==> config.mk <==
export PLATFORM = ihp-sg13g2
export DESIGN_NAME = nbbpu_exec_unit
export DESIGN_NICKNAME = d
export VERILOG_FILES = /design/src/rtl/nbbpu_exec_unit.sv
export SDC_FILE = /design/constraint.sdc
export NUM_CORES = 1
export LEC_CHECK = 0
export ABC_CLOCK_PERIOD_IN_PS = 2600
export CAP_MARGIN = 20
export CORE_MARGIN = 22
export CORE_UTILIZATION = 65
export CTS_CLUSTER_DIAMETER = 200
export CTS_CLUSTER_SIZE = 8
export DETAILED_ROUTE_END_ITERATION = 16
export DONT_BUFFER_PORTS = 1
export MAX_ROUTING_LAYER = Metal4
export PLACE_DENSITY = 0.8
export SETUP_SLACK_MARGIN = 0.05
export SLEW_MARGIN = 5
export SYNTH_ARGS = -nofsm -noshare
export SYNTH_HDL_FRONTEND = slang
export SYNTH_SLANG_ARGS = --single-unit
==> constraint.sdc <==
create_clock -name clock -period 2.6 [get_ports clock]
set_input_delay 0.26 -clock clock [delete_from_list [all_inputs] [get_ports clock]]
set_output_delay 0.26 -clock clock [all_outputs]
set_load 0.1 [all_outputs]
==> src/rtl/nbbpu_exec_unit.sv <==
// -----------------------------------------------------------------------------
// nbbpu_exec_unit
//
// Control and execute core of the NBBPU 16-bit CPU. It contains a four-state
// cycle FSM (FETCH, DECODE, EXECUTE, STORE), the opcode decoder that produces
// the memory and register-file strobes, a combinational ALU, and the program
// counter register. The register file, memories and operand muxing live
// outside this block.
//
// Instruction fields: opcode = instruction[15:12], x = [11:8], y = [7:4],
// z = [3:0].
//
// Ports:
//   clock              in   CPU clock, rising edge active
//   reset              in   asynchronous, active-high reset
//   instruction[15:0]  in   current instruction from ROM
//   X[15:0]            in   register operand x (also RAM address outside)
//   Y[15:0]            in   register operand y
//   read_data[15:0]    in   RAM read data
//   state[1:0]         out  00 FETCH, 01 DECODE, 10 EXECUTE, 11 STORE
//   instruction_enable out  ROM read strobe
//   read_enable        out  RAM read strobe
//   write_enable       out  RAM write strobe (write data is Z)
//   reg_write          out  register file write of Z into reg z
//   reg_set            out  SEL/SEU: external mux routes reg z to x read port
//   PC[15:0]           out  program counter
//   Z[15:0]            out  ALU result
//   pass               out  (only with NBBPU_PASS_DETECT_EN) sticky flag set
//                           when 42 is stored to address 0xFFF0
//
// Optional feature macro: NBBPU_PASS_DETECT_EN
// -----------------------------------------------------------------------------
module nbbpu_exec_unit #(
   parameter int WIDTH = 16
) (
   input  logic             clock,
   input  logic             reset,
   input  logic [15:0]      instruction,
   input  logic [WIDTH-1:0] X,
   input  logic [WIDTH-1:0] Y,
   input  logic [WIDTH-1:0] read_data,
   output logic [1:0]       state,
   output logic             instruction_enable,
   output logic             read_enable,
   output logic             write_enable,
   output logic             reg_write,
   output logic             reg_set,
   output logic [WIDTH-1:0] PC,
   output logic [WIDTH-1:0] Z
`ifdef NBBPU_PASS_DETECT_EN
   ,
   output logic             pass
`endif
);

   typedef enum logic [1:0] {
      FETCH   = 2'b00,
      DECODE  = 2'b01,
      EXECUTE = 2'b10,
      STORE   = 2'b11
   } state_t;

   typedef enum logic [3:0] {
      OP_ADD = 4'h0, OP_SUB = 4'h1, OP_AND = 4'h2, OP_IOR = 4'h3,
      OP_XOR = 4'h4, OP_SHR = 4'h5, OP_SHL = 4'h6, OP_CMP = 4'h7,
      OP_JMP = 4'h8, OP_BRZ = 4'h9, OP_BRN = 4'hA, OP_RES = 4'hB,
      OP_LOD = 4'hC, OP_STR = 4'hD, OP_SEL = 4'hE, OP_SEU = 4'hF
   } opcode_t;

   state_t           state_q;
   state_t           state_d;
   opcode_t          opcode;
   logic             take_jump;
   logic [WIDTH-1:0] pc_next;
   logic [WIDTH-1:0] pc_inc;

   assign opcode = opcode_t'(instruction[15:12]);
   assign state  = state_q;
   assign pc_inc = PC + WIDTH'(1);

   // ---------------------------------------------------------------------------
   // Cycle FSM: unconditional four-step sequence, one clock per state.
   // ---------------------------------------------------------------------------
   // NOTE: registers are written with non-blocking assignments so every flop
   // samples the pre-edge value of its inputs regardless of block ordering.
   always_ff @(posedge clock or posedge reset) begin
      if (reset) begin
         state_q <= FETCH;
      end else begin
         state_q <= state_d;
      end
   end

   // NOTE: every output of this combinational block gets a default first, so
   // no path through the case statement can leave a signal unassigned (which
   // would infer a latch).
   always_comb begin
      state_d            = FETCH;
      instruction_enable = 1'b0;
      read_enable        = 1'b0;
      write_enable       = 1'b0;
      reg_write          = 1'b0;
      unique case (state_q)
         FETCH: begin
            state_d            = DECODE;
            instruction_enable = 1'b1;
         end
         DECODE: begin
            state_d = EXECUTE;
         end
         EXECUTE: begin
            state_d     = STORE;
            read_enable = (opcode == OP_LOD);
         end
         STORE: begin
            state_d      = FETCH;
            read_enable  = (opcode == OP_LOD);
            write_enable = (opcode == OP_STR);
            // Branches, RES and STR produce no register result.
            reg_write    = !(opcode inside {OP_BRZ, OP_BRN, OP_RES, OP_STR});
         end
         default: state_d = FETCH;
      endcase
   end

   // reg_set steers the external x-port mux during the whole instruction, so
   // it depends on the opcode only, not on the state.
   assign reg_set = (opcode == OP_SEL) || (opcode == OP_SEU);

   // ---------------------------------------------------------------------------
   // Program counter: advances only on the edge leaving STORE.
   // ---------------------------------------------------------------------------
   always_comb begin
      take_jump = 1'b0;
      unique case (opcode)
         OP_JMP:  take_jump = 1'b1;
         OP_BRZ:  take_jump = (Y == '0);
         OP_BRN:  take_jump = (Y != '0);
         default: take_jump = 1'b0;
      endcase
   end

   assign pc_next = take_jump ? X : pc_inc;

   always_ff @(posedge clock or posedge reset) begin
      if (reset) begin
         PC <= '0;
      end else if (state_q == STORE) begin
         PC <= pc_next;
      end
   end

   // ---------------------------------------------------------------------------
   // ALU: purely combinational, modulo 2^16, carries and overflow dropped.
   // Shifts use only Y[3:0], so the amount is always 0..15.
   // ---------------------------------------------------------------------------
   always_comb begin
      Z = '0;
      unique case (opcode)
         OP_ADD:  Z = X + Y;
         OP_SUB:  Z = X - Y;
         OP_AND:  Z = X & Y;
         OP_IOR:  Z = X | Y;
         OP_XOR:  Z = X ^ Y;
         OP_SHR:  Z = X >> Y[3:0];
         OP_SHL:  Z = X << Y[3:0];
         OP_CMP:  Z = (X == Y) ? WIDTH'(1) : '0;
         OP_JMP:  Z = pc_inc;                      // link address
         OP_BRZ,
         OP_BRN,
         OP_RES:  Z = '0;
         OP_LOD:  Z = read_data;
         OP_STR:  Z = Y;
         OP_SEL:  Z = {X[15:8], instruction[11:4]}; // replace low byte
         OP_SEU:  Z = {instruction[11:4], X[7:0]};  // replace high byte
         default: Z = '0;
      endcase
   end

`ifdef NBBPU_PASS_DETECT_EN
   // ---------------------------------------------------------------------------
   // Pass detector: a program signals success by storing 42 to 0xFFF0. The
   // flag is sticky until reset.
   // ---------------------------------------------------------------------------
   always_ff @(posedge clock or posedge reset) begin
      if (reset) begin
         pass <= 1'b0;
      end else if ((state_q == STORE) && write_enable &&
                   (X == 16'hFFF0) && (Z == 16'd42)) begin
         pass <= 1'b1;
      end
   end
`endif

endmodule

==> results of run 1 <==
-- timing repair --
item,in CTS,in global routing
gates resized for setup,0,1
endpoints found under the setup margin,0,5
setup buffers,0,4
-- state kept, by name, summed over array words and instances (netlist names) --
name   count
PC        16
state      2
-- critical path, delay by kind of cell, from the launching register on --
family | cells | cell delay [ns]
compound gates | 2 | 0.29
xor+xnor | 1 | 0.14
simple gates | 8 | 1.16
buf+inv | 2 | 0.24
flops | 1 | 0.18
-- stage by stage --
step	util [%]	TNS (ns)
floorplan	-	-0.227
global placement	63.5	0
detailed placement	63.5	0
CTS	64.1	0
global route	64.4	0
finish	64.4	0
-- layout by cell type (no fill, tap or decap), types with 2 or more instances in the layout --
master / n
a21o_1: 15
nand4_1: 19
nor3_1: 38
a22oi_1: 53
or2_1: 11
nand3_1: 28
a21oi_2: 2
mux4_1: 9
and3_1: 5
nor2_1: 98
xor2_1: 11
and4_1: 2
buf_4: 7
nand2b_1: 21
buf_2: 8
a221oi_1: 21
nand2_1: 75
mux2_1: 29
dfrbpq_1: 14
or4_1: 2
nor2b_1: 22
and2_1: 25
nor4_1: 13
o21ai_1: 117
inv_1: 54
buf_1: 58
dfrbpq_2: 4
or3_1: 4
buf_8: 2
xnor2_1: 42
nand3b_1: 3
a21oi_1: 73
-- logic make-up after synthesis --
| family | after synthesis | share of synthesized area (%) |
|---|---|---|
| AO/OA/AOI/OAI | 281 | 29.2 |
| flip-flops | 18 | 9.12 |
| multiplexers | 38 | 8.99 |
| XOR/XNOR | 53 | 7.95 |
| AND/OR/NAND/NOR | 371 | 33.1 |
| buffers and inverters | 153 | 11.6 |
-- cell type report --
| type | instances | area [um^2] |
|---|---|---|
| timing repair buffer | 69 | 562 |
| sequential | 18 | 889 |
| inverter | 53 | 290 |
| fill | 854 | 5250 |
| clock buffer | 6 | 79.8 |
| multi-input combinational | 743 | 7670 |
| clock inverter | 2 | 10.9 |
-- synthesized netlist by cell type (9+ instances only) --
cell type,count,share of area [%]
o21ai_1,117,11
a21oi_1,73,6.8
dfrbpq_1,18,9.1
mux2_1,29,5.4
a22oi_1,53,5.9
nand4_1,19,2.1
a21o_1,15,2.0
or2_1,11,1.0
inv_1,52,2.9
mux4_1,9,3.5
nand2_1,75,5.6
xor2_1,11,1.7
nand3_1,28,2.6
nor2b_1,22,2.1
and2_1,25,2.3
buf_2,17,1.6
nor3_1,38,3.6
nand2b_1,21,2.0
xnor2_1,42,6.3
nor4_1,13,1.5
a221oi_1,21,3.2
nor2_1,98,7.4
buf_1,77,5.8
-- layer usage --
layer | part of all wire, % | vias to the layer above | track usage (%)
Metal2 | 44 | 3145 | 33.9
Metal4 | 11 | 0 | 0.684
Metal5 | 0 | - | -
Metal3 | 44 | 615 | 20.1
Metal1 | - | 3181 | -
-- power by group through the flow --
stage | Sequential (mW) | Combinational, mW | Clock, mW
6_report | 0.506 | 1.12 | 0.138
4_1_cts | 0.506 | 1.11 | 0.142
3_3_place_gp | 0.507 | 1.08 | 0
3_5_place_dp | 0.509 | 1.10 | 0
2_1_floorplan | 0.779 | 0.700 | 0
5_1_grt | 0.509 | 1.19 | 0.158
-- how the worst max path moves through the flow --
stage / depth (start not counted) / end / start
finish: 13 / Z[14] / PC[0]$_DFFE_PP0P_
global placement: 12 / Z[15] / Y[3]
floorplan: 15 / Z[14] / PC[0]$_DFFE_PP0P_
global route: 13 / Z[14] / PC[0]$_DFFE_PP0P_
detailed placement: 13 / Z[13] / Y[0]
CTS: 12 / Z[14] / PC[0]$_DFFE_PP0P_
==> results.md, run 1 <==
* Run status: finished, final reports clean
* CP dominant cell by count: nand3_1
* CP max stage delay at 0.23 ns
* VDD IR max at ~0.0043 V
* H-tree Lvls at 2
* Worst r2r src: PC[0]$_DFFE_PP0P_
* Worst r2r dst: PC[10]$_DFFE_PP0P_
* Slowest-stage cell, CP: and4_1
* Leakage at 362 nW
* Synth Instances at around 910
* Hold buffers post-CTS at 0
* Dpl ws at 0.225 ns
* Critical Path Fanout Max at 5
* Main synth FF type: dfrbpq_1
* Fin cells at around 890
* Critical Path AT at 2.20 ns
* Area post-placement at 0.00937 mm^2
* Vias in the first global route at 6203
* Antenna violations before repair at 0
* Setup violators final at 0
* Metal4 WL at approximately 3200 um
* Remaining global-route overflow at 0
* Slew Viols, Final at 0
* Clock tree from TritonCTS: done
* Register area share after synthesis at 9.12%
* Post-route ant nets at 0
* Type of origin of the critical path: flop
* Vias at 6941
* Drt pass-1 iters at 5
* Syn_nets at around 1000
* WL/cell at 31.5 um
* Sequential share of power at 28.6%
* Avg Vias per Cell at 7.79
* Nets at 956
* Cell Chain, Critical Path: and4_1 -> and2_2 -> nand3_1 -> buf_4 -> nor3_2 -> nand3_1 -> xnor2_1 -> a221oi_1 -> nand3_1 -> a21oi_2 -> nand3b_1 -> nand3_1 -> buf_8
* Design Area, Final at ~0.0095 mm^2
* Max-Cap Viols at 0
* Worst hold slack at 0.237 ns
* Global Route Usage Sum at 18.4%
* IO Count at 105
* Req. time, crit path at 2.34 ns
* Port buffer count at 0
* Worst-skew pair later-pin latency at 0.18 ns
* Tcrit/Tclk final at 94.5%
* Final worst setup slack at 0.144 ns
* N_diodes at 0
* Clock root buffer: buf_4
* Number of core rows at 32
* Min cycle time layout at around 2.5 ns
* Max clock buf depth at 2
* Full die area at 0.0276 mm^2
* Routability Congestion at about 0.73
* Ys Warns at 1
* Pwr Density at 186 mW/mm^2
* Sw frac at 51.4%
* Max-fanout violation count at 0
* Unique masters post-synth at 37
* Die Span X at 166 um
* Starting density of the core at 65.6%
* CORE AREA at 0.0147 mm^2
* Wire length on Metal3 at 12500 um
* Global-route wire length before repair at 43100 um
* Final number of hold-violating endpoints at 0
* Comb power frac at 63.6%
* R2R cell count at 10
* Worst min path class: input port to flop
* R2R Setup Slk at 0.89 ns
* Critical path type: flop to output pin
* Wl on Metal2 at 12400 um
* Worst Hold Endpoint: PC[10]$_DFFE_PP0P_
* Yosys reg bits at 18
* Fin Clk Skew at 0.00748 ns
* Inst Count DP at 879
* DIE HEIGHT at ~170 um
* Post-DP HPWL at ~22000 um
* CP endpoint kind: output pin
* Area Growth Syn to Fin at -1.82%
* TritonCTS Buffers at 5
* Reg clk slew, reported paths at around 0.040 ns
* Fmax at 407 MHz
* DRC at 0
* Tightest Pin Transition at 0.565 ns
* Slew Limit Headroom at about 77%
* Int Pwr at 858 uW
* Clock power share at 7.8%
* Switch Pwr at 909 uW
* CTS Sinks at 18
* Share of layout cells above drive strength 1 at under 10%
* HP Start: X[10]
* Initial DRC Count at about 940
* Final Total Pwr at around 1.8 mW
* RSZ-0062 raised after global routing: yes
* Largest net degree at the start of global routing at 50
* Final wirelength at approximately 28000 um
* Cell Area, Synth at between 0.009 and 0.01 mm^2
* Hold depth at 2
* # Taps at 0
* Synth Area per Inst at 10.6 um^2
Note: power is estimated with default switching activity, not from simulation.
==> inputs of run 2 (changes only) <==
- ABC_AREA: unset -> 1
- PLACE_DENSITY: 0.8 -> 0.81
==> run 2 against run 1 <==
  * First-iteration DRC count decreased by 8.4%
  * Sequential share of layout area grew 1.1 points
  * Utilization increased by 4.3 points
  * Combinational power shrank 11%
  * Global-route usage up 0.50 points
  * Setup slack got worse by 0.092 ns
==> results.md, run 2 <==
* VDD IR max at 0.00725 V (+70%)
* Pwr Density at 197 mW/mm^2 (+5.7%)
* Leakage at 275 nW (-24%)
* Wl on Metal2 at 10200 um (-18%)
* Vias in the first global route at 5713 (-7.9%)
* DRC at 0 (unchanged)
* CTS Sinks at 18 (unchanged)
* Final number of hold-violating endpoints at 0 (unchanged)
* Top-count cell post-synth: nand2_1
* HP Start: X[1]
* Global-route wire length before repair at 37900 um (-12%)
* Vias at 6505 (-6.3%)
* Critical Path AT at 2.29 ns (+0.09 ns)
* Largest register FFs at 16 (unchanged)
* Clock root buffer: buf_4
* WL/cell at 28.4 um (-9.9%)
* Starting density of the core at 67.0% (+1.4 points)
* Top delay family on crit path: simple AND/OR/NAND/NOR gates
* Yosys top cell by area: nand2_1
* Min cycle time layout at 2.55 ns (+0.0920 ns)
* # Taps at 0 (unchanged)
* IO Count at 105 (unchanged)
* Avg Vias per Cell at 7.27 (-6.7%)
* Run status: finished, final reports clean
* Drt pass-1 iters at 5 (unchanged)
* Type of origin of the critical path: flop
* Number of core rows at 29 (-9.4%)
* Initial DRC Count at 858 (-8.4%)
* Die Span X at 157 um (-5.5%)
* Area Growth Syn to Fin at 2.63%
* Tightest Pin Transition at 0.549 ns (-0.0153 ns)
* Slew Viols, Final at 0 (unchanged)
* CP endpoint kind: output pin
* Critical path type: flop to output pin
* Design Area, Final at 0.00850 mm^2 (-11%)
* Worst-skew pair later-pin latency at 0.19 ns (about the same)
* Max clock buf depth at 2 (unchanged)
* Nets at 960 (+0.42%)
* Final Total Pwr at 1.67 mW (-5.4%)
* Hold buffers post-CTS at 0 (unchanged)
* Largest cells by area after synthesis: nand2_1 16%, dfrbpq_1 11%, o21ai_1 10%
* Biggest register: PC
* Multi-input gate area in the final layout at 0.00624 mm^2 (-19%)
* Register area share after synthesis at 10.6% (+1.5 points)
* Slew Limit Headroom at 78.1% (+0.61 points)
* Register area at 887 um^2 (-0.20%)
* Critical Path Fanout Max at 3 (-2)
* Synth Area per Inst at 9.59 um^2 (-9.4%)
* Main synth FF type: dfrbpq_1
* Synth Instances at 864 (-5.5%)
* Ys Warns at 1 (unchanged)
* Metal4 WL at 3610 um (+12%)
* Remaining global-route overflow at 0 (unchanged)
* Yosys reg bits at 18 (unchanged)
* Cell Area, Synth at 0.00828 mm^2 (-14%)
* Commonest non-fill, non-tap cell in the layout: nand2_1
* Syn_nets at 930 (-5.1%)
* RSZ-0062 raised after global routing: yes
* Setup violators final at 0 (unchanged)
* Req. time, crit path at 2.34 ns (about the same)
* Area post-placement at 0.00829 mm^2 (-11%)
* CP dominant cell by count: nor2_2
* Wire length on Metal3 at 11600 um (-7.1%)
* Full die area at 0.0246 mm^2 (-11%)
* Fin Clk Skew at 0.00476 ns (-0.00272 ns)
* DIE HEIGHT at 157 um (-5.5%)
* Post-DP HPWL at 21100 um (-5.6%)
* Fmax at 392 MHz (-3.6%)
* Worst r2r src: PC[1]$_DFFE_PP0P_
* Cell Chain, Critical Path: nand2_2 -> nor2_2 -> inv_2 -> nor2_2 -> inv_2 -> nor2_2 -> inv_2 -> nor3_2 -> nand2_2 -> nor2_2 -> nand2_2 -> nor2_2 -> inv_2 -> nor2_2 -> inv_2 -> nor3_2 -> nand2_1 -> xnor2_1 -> nor2_2 -> nor3_2 -> nor2b_2 -> nand2_2 -> buf_8
* Unique masters post-synth at 34 (-8.1%)
* CP max stage delay at 0.19 ns (-0.04 ns)
* Share of layout cells above drive strength 1 at 7.71% (+4.5 points)
* Tcrit/Tclk final at 98.0% (+3.5 points)
* Critical Path Source: PC[1]$_DFFE_PP0P_
* Slowest-stage cell, CP: dfrbpq_2
* Global Route Usage Sum at 18.9% (+0.50 points)
* Max-fanout violation count at 0 (unchanged)
* TritonCTS Buffers at 5 (unchanged)
* Routability Congestion at 0.830 (+14%)
* Reg clk slew, reported paths at 0.04 ns (about the same)
* Post-synth top cells: 182 x nand2_1, 116 x inv_1, 95 x o21ai_1
* Port buffer count at 0 (unchanged)
* Clock tree from TritonCTS: done
* Max-Cap Viols at 0 (unchanged)
* Yosys top cell area share at 15.9% (+5.0 points)
* Layout fillers at 699 (-18%)
* Worst Path Buf+Inv at 6 (+4)
* H-tree Lvls at 2 (unchanged)
* Worst min path class: input port to flop
* N_diodes at 0 (unchanged)
* Antenna violations before repair at 0 (unchanged)
* Highest routed layer: Metal4
* Most frequent cells in the layout: 177 x nand2_1, 114 x inv_1, 95 x o21ai_1, 72 x a21oi_1, 70 x buf_1
* CORE AREA at 0.0124 mm^2 (-16%)
* Largest net degree at the start of global routing at 36 (-28%)
* Final wirelength at 25400 um (-9.5%)
* Post-route ant nets at 0 (unchanged)
run 2: cell types whose count changed after synthesis, sizes merged, moves of 21 or more:
cell   previous run  this run
mux2             29         5
xnor2            42        21
nor2             98        76
nand3            28        58
o21ai           117        95
buf             100        55
nand2            76       204
a22oi            53        23
nor3             39        10
inv              53       118
and2             26         5
run 2: cells by family (layout without fill, tap and decap cells):
group,count (synthesis),in the layout,share of synthesized area [%]
buffers and inverters,173,204,14.5
XOR/XNOR,24,24,4.21
AO/OA/AOI/OAI,220,220,26.4
AND/OR/NAND/NOR,424,424,43.2
multiplexers,5,5,1.10
flip-flops,18,18,10.6
run 2: cell type report:
type | count | share of cell area [%]
repair buffers | 78 | 7.36
clock buffers | 6 | 0.939
multi-input cells | 673 | 73.4
inverters | 118 | 7.68
flip-flops and latches | 18 | 10.4
clock inverters | 2 | 0.128
run 2: repair_timing:
action / CTS / global route
endpoints found under the setup margin: 2 / 2
resized for setup: 4 / 7
pin swaps: 0 / 14
setup buffers: 0 / 11
gates cloned: 0 / 0
run 2: path summary, 6_finish.rpt:
path / endpoint / slack, ns / depth (start not counted)
max reg2reg: PC[15]$_DFFE_PP0P_ / 0.58 / 22
min: PC[1]$_DFFE_PP0P_ / 0.22 / 2
min reg2reg: PC[10]$_DFFE_PP0P_ / 0.34 / 2
max: Z[15] / 0.05 / 23
min in group asynchronous: PC[2]$_DFFE_PP0P_ / 0.29 / 1
max in group asynchronous: PC[9]$_DFFE_PP0P_ / 1.78 / 3
run 2: per-stage QoR:
step / setup TNS [ns] / util, % / cells / setup WS (ns) / hold WS [ns]
final: 0 / 68.7 / 895 / 0.0515 / 0.223
after global routing: -0.231 / 68.7 / 895 / -0.130 / 0.215
after CTS: 0 / 68.0 / 884 / 0.0563 / 0.219
after detailed placement: 0 / 67.1 / 876 / 0.151 / 0.316
after global placement: 0 / 67.1 / 876 / 0.240 / 0.305
after floorplan: 0 / - / 864 / 0.0596 / 0.404
run 2: routing by layer:
metal   vias up  GRT usage [%]
Metal5        -              -
Metal1     2952              -
Metal3      620           21.6
Metal4        0           1.43
Metal2     2933           32.8
run 2: power breakdown:
part	internal [mW]	switching, mW
sequential	0.472	0.0509
combinational	0.242	0.760
clock	0.0773	0.0702
total	0.791	0.881
==> inputs of run 3 (changes only) <==
==> constraint.sdc (replaced) <==
create_clock -name clock -period 2.6 [get_ports clock]
set_input_delay 0.26 -clock clock [delete_from_list [all_inputs] [get_ports clock]]
set_output_delay 0.26 -clock clock [all_outputs]
set_load 0.005 [all_outputs]
==> run 3 against run 2 <==
  * Global-route usage is the same
  * Cell count shrank 4.0%
  * Clock power is 7% lower
  * Non-clock buffer count shrank 35
  * Design area fell by 4.0%
  * Clock skew is 0.0039 ns lower
  * Wire length up 0.22%
  * Fmax increased by 7.2%
  * Register-to-register slack gained 0.08 ns
  * Sequential power is essentially flat
  * Sequential share of layout area grew 0.44 points
  * Via count decreased by 1.4%
  * Largest cell class unchanged
  * Largest power group unchanged
==> results.md, run 3 (synthesis results as in run 2) <==
* Share of layout cells above drive strength 1 at 6.17% (-1.5 points)
* Wl on Metal2 at 10200 um (-0.66%)
* Slew Viols, Final at 0 (unchanged)
* Metal4 WL at 3850 um (+6.5%)
* Worst r2r src: PC[1]$_DFFE_PP0P_
* Area Growth Syn to Fin at -1.51%
* Critical path type: flop to output pin
* Final worst setup slack at 0.222 ns (+0.171 ns)
* Routability Congestion at 0.792 (-4.5%)
* Largest register FFs at 16 (unchanged)
* Max-Cap Viols at 0 (unchanged)
* Vias at 6415 (-1.4%)
* Max-fanout violation count at 0 (unchanged)
* Die Span X at 157 um (unchanged)
* CORE AREA at 0.0124 mm^2 (unchanged)
* Run status: finished, final reports clean
* VDD IR max at 0.00330 V (-55%)
* Type of origin of the critical path: flop
* Largest net degree at the start of global routing at 36 (unchanged)
* Number of core rows at 29 (unchanged)
* Final TNS setup at 0 ns (unchanged)
* Clock power share at 11.4% (+2.6 points)
* Port buffer count at 0 (unchanged)
* TritonCTS Buffers at 5 (unchanged)
* Setup violators final at 0 (unchanged)
* Worst r2r dst: PC[15]$_DFFE_PP0P_
* Starting density of the core at 67.0% (unchanged)
* Final number of hold-violating endpoints at 0 (unchanged)
* Critical Path AT at 2.12 ns (-0.17 ns)
* DIE HEIGHT at 157 um (unchanged)
* Switch Pwr at 462 uW (-48%)
* Comb power frac at 44.8% (-15 points)
* Sw frac at 38.5% (-14 points)
* Worst min path class: input port to flop
* R2R cell count at 22 (unchanged)
* R2R Setup Slk at 0.66 ns (+0.08 ns)
* Final Total Pwr at 1.20 mW (-28%)
* Clock tree from TritonCTS: done
* Hold buffers post-CTS at 0 (unchanged)
* Fin Clk Skew at 0.000909 ns (-0.00386 ns)
* N_diodes at 0 (unchanged)
* Final wirelength at 25500 um (+0.22%)
* Min cycle time layout at 2.38 ns (-0.171 ns)
* Post-route ant nets at 0 (unchanged)
* Reg clk slew, reported paths at 0.04 ns (about the same)
* Initial DRC Count at 818 (-4.7%)
* Wire length on Metal3 at 11500 um (-0.97%)
* Critical Path Source: PC[1]$_DFFE_PP0P_
* Fmax at 421 MHz (+7.2%)
* CTS Sinks at 18 (unchanged)
* Most frequent cells in the layout: 180 x nand2_1, 118 x inv_1, 95 x o21ai_1, 72 x a21oi_1, 67 x nor2_1
* Nets at 925 (-3.6%)
* Slew Limit Headroom at 79.0% (+0.92 points)
* H-tree Lvls at 2 (unchanged)
* Biggest register: PC
* Pwr Density at 147 mW/mm^2 (-25%)
* Clock root buffer: buf_4
* Leakage at 287 nW (+4.6%)
* Vias in the first global route at 5618 (-1.7%)
* Max clock buf depth at 2 (unchanged)
* Req. time, crit path at 2.34 ns (about the same)
* Drt pass-1 iters at 4 (-1)
* Tightest Pin Transition at 0.526 ns (-0.0231 ns)
* Global-route wire length before repair at 37900 um (about the same)
* IO Count at 105 (unchanged)
* Sequential share of power at 43.7% (+12 points)
* Avg Vias per Cell at 7.47 (+2.7%)
* Remaining global-route overflow at 0 (unchanged)
* Tcrit/Tclk final at 91.5% (-6.6 points)
* DRC at 0 (unchanged)
* # Taps at 0 (unchanged)
* Commonest non-fill, non-tap cell in the layout: nand2_1
* RSZ-0062 raised after global routing: yes
* Worst-skew pair later-pin latency at 0.18 ns (about the same)
* Antenna violations before repair at 0 (unchanged)
* CP endpoint kind: output pin
* Global Route Usage Sum at 18.9% (unchanged)
* Dpl ws at 0.160 ns (+0.00926 ns)
* Critical Path Fanout Max at 4 (+1)
* WL/cell at 29.7 um (+4.4%)
* Layout fillers at 735 (+5.2%)
* Post-DP HPWL at 21600 um (+2.1%)
* Critical path endpoint: Z[14]
* Full die area at 0.0246 mm^2 (unchanged)
* Int Pwr at 738 uW (-6.7%)
[run 3: cell count changes in the layout (fill, tap and decap cells not counted), moves of 3 or more]
cell	previous run	this run
buf_1	70	41
buf_2	6	2
inv_1	114	118
inv_2	6	2
buf_8	3	0
nand2_1	177	180
nand2_2	27	24
[run 3: power by group through the flow]
stage	clock network (mW)	registers, mW	logic, mW
after detailed placement	0	0.531	0.508
after floorplan	0	0.506	0.435
after CTS	0.138	0.529	0.513
after global routing	0.153	0.536	0.586
final	0.137	0.525	0.538
after global placement	0	0.527	0.491
[run 3: routing by layer]
metal   up-vias  GRT usage [%]  share of wire (%)
Metal1     2883              -                  -
Metal2     2912           32.6                 40
Metal3      620           21.4                 45
Metal4        0           1.81                 15
Metal5        -              -                  0
[run 3: worst min-delay path by stage]
stage | startpoint | to | slack [ns] | depth (start not counted)
final | X[5] | PC[5]$_DFFE_PP0P_ | 0.23 | 2
after floorplan | state[0]$_DFF_PP0_ | state[0]$_DFF_PP0_ | 0.26 | 1
after CTS | X[5] | PC[5]$_DFFE_PP0P_ | 0.23 | 2
after global placement | state[0]$_DFF_PP0_ | state[0]$_DFF_PP0_ | 0.29 | 1
after detailed placement | state[0]$_DFF_PP0_ | state[0]$_DFF_PP0_ | 0.29 | 1
after global routing | X[6] | PC[6]$_DFFE_PP0P_ | 0.24 | 2
[run 3: worst max-delay path: stages (launching register included)]
cell and delay [ns]:
dfrbpq_2 0.22, nand2_2 0.07, nor2_2 0.07, inv_1 0.05, nor2_2 0.06, inv_1 0.05, nor2_2 0.08, inv_2 0.05
nor3_2 0.13, nand2_2 0.09, nor2_2 0.08, nand2_2 0.07, nor2_2 0.07, inv_1 0.05, nor2_2 0.07, inv_1 0.05
nor3_2 0.11, buf_2 0.11, xnor2_1 0.08, nand2_1 0.07, nand4_1 0.15, a21oi_2 0.10, nand2_2 0.07
[run 3: repair_timing]
action,in CTS,in global routing
setup buffers,0,9
resized for setup,3,6
pin swaps,0,7
setup endpoints to repair,1,2
[run 3: cell type report]
type | count | area [um^2] | area share [%]
Clock buffer | 5 | 72.6 | 0.890
Multi-Input combinational cell | 673 | 6230 | 76.3
Clock inverter | 2 | 10.9 | 0.133
Sequential cell | 18 | 887 | 10.9
Inverter | 118 | 646 | 7.92
Timing Repair Buffer | 43 | 316 | 3.87
[run 3: stage by stage]
step | cell area, um^2 | instances | hold WS (ns) | util [%]
floorplan | 8280 | 864 | 0.257 | -
detailed placement | 7980 | 843 | 0.293 | 64.5
global route | 8160 | 859 | 0.236 | 66.0
CTS | 8070 | 850 | 0.231 | 65.3
finish | 8160 | 859 | 0.230 | 66.0
global placement | 7980 | 843 | 0.288 | 64.5
